===== config.mk =====
export PLATFORM = ihp-sg13g2
export DESIGN_NAME = tank_health_bank_flat
export DESIGN_NICKNAME = d
export VERILOG_FILES = /design/src/rtl/tank_health_bank_if.sv /design/src/rtl/tank_health_bank.sv /design/src/flat_wrapper.sv
export SDC_FILE = /design/constraint.sdc
export NUM_CORES = 1
export LEC_CHECK = 0
export BUFFER_PORTS_ARGS = -buffer_cell sg13g2_buf_2
export CAP_MARGIN = 20
export CORE_MARGIN = 22
export CORE_UTILIZATION = 45
export CTS_CLUSTER_DIAMETER = 60
export CTS_CLUSTER_SIZE = 5
export DETAILED_ROUTE_END_ITERATION = 8
export GPL_ROUTABILITY_DRIVEN = 0
export PLACE_DENSITY = 0.65
export RECOVER_POWER = 100
export SLEW_MARGIN = 20
export SYNTH_ARGS = -nofsm -noshare
export SYNTH_HDL_FRONTEND = slang
export SYNTH_SLANG_ARGS = --single-unit
export TNS_END_PERCENT = 50

===== constraint.sdc =====
create_clock -name clock -period 1.4 [get_ports clock]
set_input_delay 0.28 -clock clock [delete_from_list [all_inputs] [get_ports clock]]
set_output_delay 0.28 -clock clock [all_outputs]
set_load 0.01 [all_outputs]

===== src/rtl/tank_health_bank_if.sv =====
// Bus bundle for tank_health_bank: per-tank event inputs from game logic and
// health/status outputs toward the HUD.
interface tank_health_bank_if #(
  parameter int unsigned N_TANKS  = 2,
  parameter int unsigned HEALTH_W = 6
);
  localparam int unsigned CountW = $clog2(N_TANKS + 1);

  logic [N_TANKS-1:0]          collision;
  logic [N_TANKS-1:0]          shield_on;
  logic [N_TANKS-1:0]          heal;
  logic [N_TANKS-1:0]          respawn;
  logic [N_TANKS*HEALTH_W-1:0] health;
  logic [N_TANKS-1:0]          tank_dead;
  logic [N_TANKS-1:0]          invuln;
  logic [N_TANKS-1:0]          hit_pulse;
  logic [CountW-1:0]           alive_count;

  modport master (
    output collision, shield_on, heal, respawn,
    input  health, tank_dead, invuln, hit_pulse, alive_count
  );

  modport slave (
    input  collision, shield_on, heal, respawn,
    output health, tank_dead, invuln, hit_pulse, alive_count
  );
endinterface


===== src/rtl/tank_health_bank.sv =====
// Per-tank health tracker: edge-detected hits, shield masking, saturating damage/heal,
// post-hit invulnerability window and a dead state left only by respawn.
module tank_health_bank #(
  parameter int unsigned N_TANKS       = 2,
  parameter int unsigned HEALTH_W      = 6,
  parameter int unsigned MAX_HEALTH    = 50,
  parameter int unsigned DAMAGE        = 10,
  parameter int unsigned HEAL_AMT      = 5,
  parameter int unsigned INVULN_CYCLES = 4
) (
  input logic               clock,
  input logic               reset,
  tank_health_bank_if.slave bus
);
  localparam int unsigned CntW   = $clog2(INVULN_CYCLES + 2);
  localparam int unsigned CountW = $clog2(N_TANKS + 1);

  localparam logic [HEALTH_W-1:0] MaxH    = HEALTH_W'(MAX_HEALTH);
  localparam logic [HEALTH_W:0]   MaxExt  = (HEALTH_W + 1)'(MAX_HEALTH);
  localparam logic [HEALTH_W:0]   DmgExt  = (HEALTH_W + 1)'(DAMAGE);
  localparam logic [HEALTH_W:0]   HealExt = (HEALTH_W + 1)'(HEAL_AMT);
  localparam logic [CntW-1:0]     InvLoad = CntW'(INVULN_CYCLES);

  typedef enum logic [1:0] {StAlive, StInvuln, StDead} state_e;

  state_e              state_q  [N_TANKS];
  state_e              state_d  [N_TANKS];
  logic [HEALTH_W-1:0] health_q [N_TANKS];
  logic [HEALTH_W-1:0] health_d [N_TANKS];
  logic [CntW-1:0]     cnt_q    [N_TANKS];
  logic [CntW-1:0]     cnt_d    [N_TANKS];
  logic [N_TANKS-1:0]  hit_q, hit_d;
  logic [N_TANKS-1:0]  col_prev_q;

  // col_prev resets high so a collision held through reset release is not a hit.
  always_ff @(posedge clock or posedge reset) begin
    if (reset) begin
      for (int i = 0; i < N_TANKS; i++) begin
        state_q[i]  <= StAlive;
        health_q[i] <= MaxH;
        cnt_q[i]    <= '0;
      end
      hit_q      <= '0;
      col_prev_q <= '1;
    end else begin
      for (int i = 0; i < N_TANKS; i++) begin
        state_q[i]  <= state_d[i];
        health_q[i] <= health_d[i];
        cnt_q[i]    <= cnt_d[i];
      end
      hit_q      <= hit_d;
      col_prev_q <= bus.collision;
    end
  end

  always_comb begin
    logic              col_edge;
    logic [HEALTH_W:0] dmg_sub;
    logic [HEALTH_W:0] heal_sum;
    logic [HEALTH_W-1:0] dmg_res;
    logic [HEALTH_W-1:0] heal_res;
    col_edge = 1'b0;
    dmg_sub  = '0;
    heal_sum = '0;
    dmg_res  = '0;
    heal_res = '0;
    hit_d    = '0;
    for (int i = 0; i < N_TANKS; i++) begin
      state_d[i]  = state_q[i];
      health_d[i] = health_q[i];
      cnt_d[i]    = cnt_q[i];

      col_edge = bus.collision[i] & ~col_prev_q[i];
      // Borrow out of the extended subtraction means the hit would go below zero.
      dmg_sub  = {1'b0, health_q[i]} - DmgExt;
      dmg_res  = dmg_sub[HEALTH_W] ? '0 : dmg_sub[HEALTH_W-1:0];
      heal_sum = {1'b0, health_q[i]} + HealExt;
      heal_res = (heal_sum > MaxExt) ? MaxH : heal_sum[HEALTH_W-1:0];

      unique case (state_q[i])
        StAlive: begin
          if (bus.respawn[i]) begin
            state_d[i] = StAlive;
          end else if (col_edge && !bus.shield_on[i]) begin
            health_d[i] = dmg_res;
            hit_d[i]    = 1'b1;
            if (dmg_res == '0) begin
              state_d[i] = StDead;
            end else if (INVULN_CYCLES > 0) begin
              state_d[i] = StInvuln;
              cnt_d[i]   = InvLoad;
            end
          end else if (bus.heal[i]) begin
            health_d[i] = heal_res;
          end
        end
        StInvuln: begin
          if (bus.heal[i]) health_d[i] = heal_res;
          cnt_d[i] = cnt_q[i] - 1'b1;
          if (cnt_q[i] <= CntW'(1)) state_d[i] = StAlive;
        end
        StDead: begin
          health_d[i] = '0;
          if (bus.respawn[i]) begin
            health_d[i] = MaxH;
            if (INVULN_CYCLES > 0) begin
              state_d[i] = StInvuln;
              cnt_d[i]   = InvLoad;
            end else begin
              state_d[i] = StAlive;
            end
          end
        end
        default: state_d[i] = StAlive;
      endcase
    end
  end

  always_comb begin
    bus.health      = '0;
    bus.tank_dead   = '0;
    bus.invuln      = '0;
    bus.hit_pulse   = hit_q;
    bus.alive_count = '0;
    for (int i = 0; i < N_TANKS; i++) begin
      bus.health[i*HEALTH_W +: HEALTH_W] = health_q[i];
      bus.tank_dead[i] = (state_q[i] == StDead);
      bus.invuln[i]    = (state_q[i] == StInvuln);
      bus.alive_count  = bus.alive_count + CountW'(state_q[i] != StDead);
    end
  end
endmodule

===== src/flat_wrapper.sv =====
// flat-port wrapper written by rule: the top's interface ports become plain ports
module tank_health_bank_flat 
#(
  parameter int unsigned N_TANKS       = 2,
  parameter int unsigned HEALTH_W      = 6,
  parameter int unsigned MAX_HEALTH    = 50,
  parameter int unsigned DAMAGE        = 10,
  parameter int unsigned HEAL_AMT      = 5,
  parameter int unsigned INVULN_CYCLES = 4
)
  (clock, reset, bus_collision, bus_shield_on, bus_heal, bus_respawn, bus_health, bus_tank_dead, bus_invuln, bus_hit_pulse, bus_alive_count);
  tank_health_bank_if #(.N_TANKS(N_TANKS), .HEALTH_W(HEALTH_W)) bus_i ();
  input logic clock;
  input logic reset;
  input wire logic [$bits(bus_i.collision)-1:0] bus_collision;
  input wire logic [$bits(bus_i.shield_on)-1:0] bus_shield_on;
  input wire logic [$bits(bus_i.heal)-1:0] bus_heal;
  input wire logic [$bits(bus_i.respawn)-1:0] bus_respawn;
  output wire logic [$bits(bus_i.health)-1:0] bus_health;
  output wire logic [$bits(bus_i.tank_dead)-1:0] bus_tank_dead;
  output wire logic [$bits(bus_i.invuln)-1:0] bus_invuln;
  output wire logic [$bits(bus_i.hit_pulse)-1:0] bus_hit_pulse;
  output wire logic [$bits(bus_i.alive_count)-1:0] bus_alive_count;
  assign bus_i.collision = bus_collision;
  assign bus_i.shield_on = bus_shield_on;
  assign bus_i.heal = bus_heal;
  assign bus_i.respawn = bus_respawn;
  assign bus_health = bus_i.health;
  assign bus_tank_dead = bus_i.tank_dead;
  assign bus_invuln = bus_i.invuln;
  assign bus_hit_pulse = bus_i.hit_pulse;
  assign bus_alive_count = bus_i.alive_count;
  tank_health_bank #(.N_TANKS(N_TANKS), .HEALTH_W(HEALTH_W), .MAX_HEALTH(MAX_HEALTH), .DAMAGE(DAMAGE), .HEAL_AMT(HEAL_AMT), .INVULN_CYCLES(INVULN_CYCLES)) u_core (.clock(clock), .reset(reset), .bus(bus_i));
endmodule

==> results of run 1 <==
worst paths after layout:
kind,endpoint,depth (start not counted),start,slack [ns]
worst max-delay path,bus_alive_count[1],4,u_core.state_q[2],0.22
worst min-delay path,u_core.col_prev_q[1],2,bus_collision[1],0.21
worst max register to register,u_core.cnt_q[5],6,u_core.col_prev_q[0],0.22
worst min register to register,u_core.cnt_q[2],2,u_core.cnt_q[2],0.35
max in group asynchronous,u_core.cnt_q[2],3,reset,0.71
min in group asynchronous,u_core.bus.health[1],2,reset,0.44
power by group through the flow:
| stage | Combinational (W) | Sequential [W] | Clock [W] |
|---|---|---|---|
| 6_report | 0.00144 | 0.00156 | 0.000295 |
| 5_1_grt | 0.00161 | 0.00159 | 0.000327 |
| 4_1_cts | 0.00149 | 0.00156 | 0.000307 |
| 3_5_place_dp | 0.00148 | 0.00158 | 0 |
| 3_3_place_gp | 0.00149 | 0.00158 | 0 |
| 2_1_floorplan | 0.00114 | 0.00151 | 0 |
cell usage after synthesis:
master / number
buf_2: 3
and4_1: 2
or3_2: 1
nor3_2: 1
o21ai_1: 38
nand2b_2: 1
inv_1: 25
nor3_1: 9
and2_1: 9
xnor2_1: 3
or2_1: 1
nor4_2: 1
nand2_1: 16
nand2b_1: 8
nor4_1: 7
a21oi_1: 24
or4_1: 1
and3_1: 1
nor2b_2: 1
nand3b_1: 7
nand4_1: 3
or3_1: 5
nor2_1: 24
mux2_1: 3
nor2b_1: 10
a21o_1: 3
nand3_1: 2
a22oi_1: 6
buf_1: 8
buf_8: 3
a221oi_1: 10
buf_4: 1
dfrbpq_1: 26
flip-flops by register name, summed over array words and instances (netlist names):
register / flops
u_core.bus.health: 12
u_core.bus.hit_pulse: 2
u_core.cnt_q: 6
u_core.col_prev_q: 2
u_core.state_q: 4
cell families after synthesis:
| family | after synthesis | synth area share (%) |
|---|---|---|
| buf+inv | 40 | 8.685 |
| xor+xnor | 3 | 1.233 |
| flops | 26 | 36.08 |
| mux | 3 | 1.542 |
| compound gates | 81 | 22.97 |
| simple gates | 110 | 29.50 |
routing by layer:
metal,vias to the layer above,GRT usage (%),part of all wire [%]
Metal5,-,0,0
Metal3,28,9.335,48
Metal2,876,12.82,50
Metal4,0,0,1.8
Metal1,1042,-,-
metrics by stage:
step           cell area [um2]  std cells
2_1_floorplan             3531        263
3_3_place_gp              3827        305
3_5_place_dp              3827        305
4_1_cts                   3910        312
5_1_grt                   3852        312
6_report                  3852        312
layout make-up:
class                   count  area [um2]
fillers                   491        3827
clock buffers               5       72.58
inverters                  25       136.1
clock inverters             2       10.89
multi-input cells         197        1931
repair buffers             57       428.2
flip-flops and latches     26        1274
==> run metrics, run 1 <==
status=finished clean; number of DRC violations after detailed routing=0; Worst EP required=1.12 ns; sequential power share=47.3%; number of port buffers=29; count of mapped cells out of synthesis=263; Core Footprint=7679 um2; Power per Cell Area=856.2 nW/um2; number of global-route vias before repair=2023; H-tree depth=2; Max Transition Viols Final=0; total inserted antenna cells=0; Worst VDD drop=0.007651 V; most common cell after layout, fill and taps aside=buf_1; routed length on Metal2=3.524 mm; HP Class=in2reg; Num CTS Buffers=5; normalized max-slew margin=87.75%; initial core utilization=45.98%; worst-case hold slack=0.2083 ns; clock edge transition at the registers on the reported setup and hold paths=0.04 ns; die width=132.6 um; I/O pin cnt=30; core utilization of the finished layout=50.17%; root buf cell=buf_4; post-synth cell types=33; number of hold-repair buffers added at the cts stage=0; fin crit period=1.184 ns; largest fanout on the critical path=8; Post-Syn Area=3531 um2; proportion of total power due to net switching=35.47%; Tcrit/Tclk final=84.56%; wire length of the first global-routing pass=11.27 mm; critical path startpoint category=flop; Clock Skews=0.003976 ns; number of placement rows=23; buffer and inverter count on the worst path=2; insertion delay of the later-clocked pin in the worst-skew pair=0.19 ns; vias after detailed routing=1946; cells along the critical path=nand2b_1 > inv_1 > nor2_1 > buf_1; average footprint of a synthesized cell=13.43 um2; Setup CP Type=reg2out; routed vias/inst=6.237; post-synthesis register bit count=26; HPWL after detailed placement=5.560 mm; fmax=0.8447 GHz; total length of routed Metal3 wires=3.334 mm; post-layout power=0.003298 W; final worst-path setup slack=0.2162 ns; GRT Total Usage=5.444%; overall overflow remaining after global route=0; net count after synthesis=273; Setup Slack @ Placement=0.1347 ns; Area Overhead vs Synth=9.096%; top cells by area in the synthesized netlist=dfrbpq_1 (36%), o21ai_1 (9.8%), a21oi_1 (6.2%), nor2_1 (4.9%), a221oi_1 (4.1%); post-synth top area cell=dfrbpq_1; Vert. Die Dim=132.6 um; Final Routed Wirelength=6.984 mm; total negative slack for setup checks=0 ns; Clk network pwr share=8.9%; Crit path largest cell delay=0.23 ns; portion of synthesized cell area occupied by the leading cell type=36.08%; kind of cell adding the most delay to the critical path=simple AND/OR/NAND/NOR gates; Sw Pwr=0.001170 W; DRT antenna net count=0; final number of hold-violating endpoints=0; sequential share of the synthesized area=36.08%; Least-Margin Pin Slew=0.3072 ns; top library cells by usage in the layout, fill and taps aside=buf_1 (49), o21ai_1 (38), inv_1 (27); Worst Path Arrival=0.90 ns; first-pass detailed-route iteration total=4; total die area=17580 um2; number of tap cells added at floorplan=0; count of warnings emitted by yosys=1; leakage power=248.0 nW; # resized after CTS=0; max-fanout violation count=0; Comb power frac=43.7%; post-CTS setup buffer count=0; RSZ-0062 raised after global routing=no; initial detailed-routing violation count=78; layout cell share with drive strength beyond 1=4.808%; clock tree from TritonCTS=done; highest-delay cell along the critical path=dfrbpq_1; crit path capture type=output port; clock sink count=26; count of final setup violators=0; Maximum Capacitance Violations=0; Metal4 Wirelength=124 um; DR WL/cell=22.38 um; Net count, final=322; maximum number of pins on one net before global-route repair=9; internal power=0.002128 W; buffer depth of the longest clock path=2; antenna violations before repair=0
Note: power is estimated with default switching activity, not from simulation.
==> inputs of run 2 (changes only) <==
- PLACE_DENSITY: 0.65 -> 0.68
- clock period: 1.4 -> 0.95 ns (I/O delays scaled with it)
==> run 2 against run 1 <==
  * The run now ends with negative setup slack unresolved
  * Final area up 32%
  * Sequential cell count unchanged
  * Sequential power rose by 46%
  * Hold slack worse by 0.038 ns
  * Cell count up 33%
  * Count of clock-buffer cells in the layout increased by 1
  * Largest power group is now combinational cells
  * Highest routed layer unchanged
==> run metrics, run 2 (synthesis results as in run 1) <==
number of tap cells added at floorplan=0; maximum number of pins on one net before global-route repair=9; I/O pin cnt=30; fin crit period=1.062 ns; filler cell count=418; fmax=0.9415 GHz; routed length on Metal2=4.790 mm; Setup Slack @ Placement=-0.1993 ns; Crit path largest cell delay=0.20 ns; clock edge transition at the registers on the reported setup and hold paths=0.05 ns; cell count after placement=377; total inserted antenna cells=0; crit path capture type=flop; total die area=17580 um2; Vert. Die Dim=132.6 um; Metal4 Wirelength=488 um; final worst-path setup slack=-0.1122 ns; Area Overhead vs Synth=43.88%; failing checks=negative setup slack; HPWL after detailed placement=6.498 mm; Worst EP required=1.02 ns; number of DRC violations after detailed routing=0; initial core utilization=45.98%; Maximum Capacitance Violations=0; top library cells by usage in the layout, fill and taps aside=buf_1 (94), buf_2 (47), o21ai_1 (38); cells along the critical path=nand2b_2 > buf_1 > o21ai_1 > buf_2 > buf_1 > nor3_1 > or3_1 > a22oi_1; leakage power=193.2 nW; Worst Path Arrival=1.13 ns; buffer and inverter count on the worst path=3; insertion delay of the later-clocked pin in the worst-skew pair=0.20 ns; largest fanout on the critical path=5; H-tree depth=2; number of placement rows=23; Power per Cell Area=1187 nW/um2; Core Footprint=7679 um2; antenna violations before repair=0; vias after detailed routing=2399; clock tree from TritonCTS=done; root buf cell=buf_4; DRT antenna net count=0; flip-flop count of the largest register after layout=12; number of hold-repair buffers added at the cts stage=0; Max Transition Viols Final=0; RSZ-0062 raised after global routing=yes; initial detailed-routing violation count=148; wire length of the first global-routing pass=13.38 mm; Net count, final=423; DR WL/cell=21.11 um; number of standard cells in the layout, taps in and fillers out=414; status=finished with violations; count of final setup violators=24; first-pass detailed-route iteration total=4; normalized max-slew margin=90.71%; Clock Skews=0.003290 ns; GRT Total Usage=6.587%; buffer depth of the longest clock path=2; highest-delay cell along the critical path=dfrbpq_2; cell area after layout=5080 um2; routed vias/inst=5.795; most common cell after layout, fill and taps aside=buf_1; Setup CP Type=reg2reg; Final Routed Wirelength=8.740 mm; Worst VDD drop=0.01089 V; overall overflow remaining after global route=0; post-layout power=0.006031 W; cell occurring most often along the worst timing path=buf_1; Num CTS Buffers=5; kind of cell adding the most delay to the critical path=simple AND/OR/NAND/NOR gates; total length of routed Metal3 wires=3.461 mm; max-fanout violation count=0; die width=132.6 um; number of global-route vias before repair=2226; HP Class=in2reg; critical path startpoint category=flop; Tcrit/Tclk final=111.8%; number of port buffers=29; Least-Margin Pin Slew=0.2329 ns; final number of hold-violating endpoints=0; placed inst area=4458 um2; clock sink count=26; layout cell share with drive strength beyond 1=28.02%
run 2: changes by cell type in the layout (fill, tap and decap cells not counted), moves of 11 or more:
cell,change
dfrbpq_2,+11
buf_8,+11
dfrbpq_1,-11
buf_2,+39
buf_1,+45
run 2: final timing paths:
path	slack (ns)	endpoint	startpoint	depth (start not counted)
max in group asynchronous	0.18	u_core.col_prev_q[0]	reset	4
min	0.17	u_core.col_prev_q[0]	bus_collision[0]	3
min reg2reg	0.34	u_core.cnt_q[4]	u_core.cnt_q[4]	2
max	-0.11	u_core.bus.health[1]	u_core.state_q[2]	8
max reg2reg	-0.11	u_core.bus.health[1]	u_core.state_q[2]	8
min in group asynchronous	0.22	u_core.bus.health[2]	reset	2
run 2: cell type report:
type,count,area (um2),area share [%]
clock buffers,6,79.83,1.571
inverters,25,145.2,2.857
clock inverters,2,10.89,0.2143
flip-flops and latches,26,1294,25.46
multi-input cells,197,2088,41.11
repair buffers,158,1462,28.79
run 2: worst reg2reg max path, stage by stage (launching register included):
cell	delay (ns)
dfrbpq_2	0.20
nand2b_2	0.14
buf_1	0.09
o21ai_1	0.04
buf_2	0.11
buf_1	0.09
nor3_1	0.04
or3_1	0.15
a22oi_1	0.08
run 2: repair_timing:
item | 4_1_cts | 5_1_grt
setup buffers | 15 | 15
pin swaps | 13 | 28
gates resized for setup | 37 | 29
endpoints found under the setup margin | 28 | 30
run 2: where the power goes:
| group | internal (W) | switching (W) | total [W] |
|---|---|---|---|
| sequential | 0.00205 | 0.000226 | 0.00228 |
| clock | 0.000213 | 0.000236 | 0.000449 |
| combinational | 0.00168 | 0.00163 | 0.00330 |
run 2: through the flow:
stage | utilization [%] | setup TNS (ns) | hold WS [ns]
2_1_floorplan | - | -0.5689 | 0.2408
3_3_place_gp | 58.06 | -2.306 | 0.3225
3_5_place_dp | 58.06 | -2.681 | 0.3214
4_1_cts | 63.07 | -0.8520 | 0.1598
5_1_grt | 66.16 | -3.327 | 0.1599
6_report | 66.16 | -1.552 | 0.1703
run 2: per-layer routing:
layer / track usage, % / vias up / part of all wire [%]
Metal1: - / 1253 / -
Metal2: 17.65 / 1053 / 55
Metal3: 9.516 / 93 / 40
Metal4: 0.2136 / 0 / 5.6
Metal5: 0 / - / 0
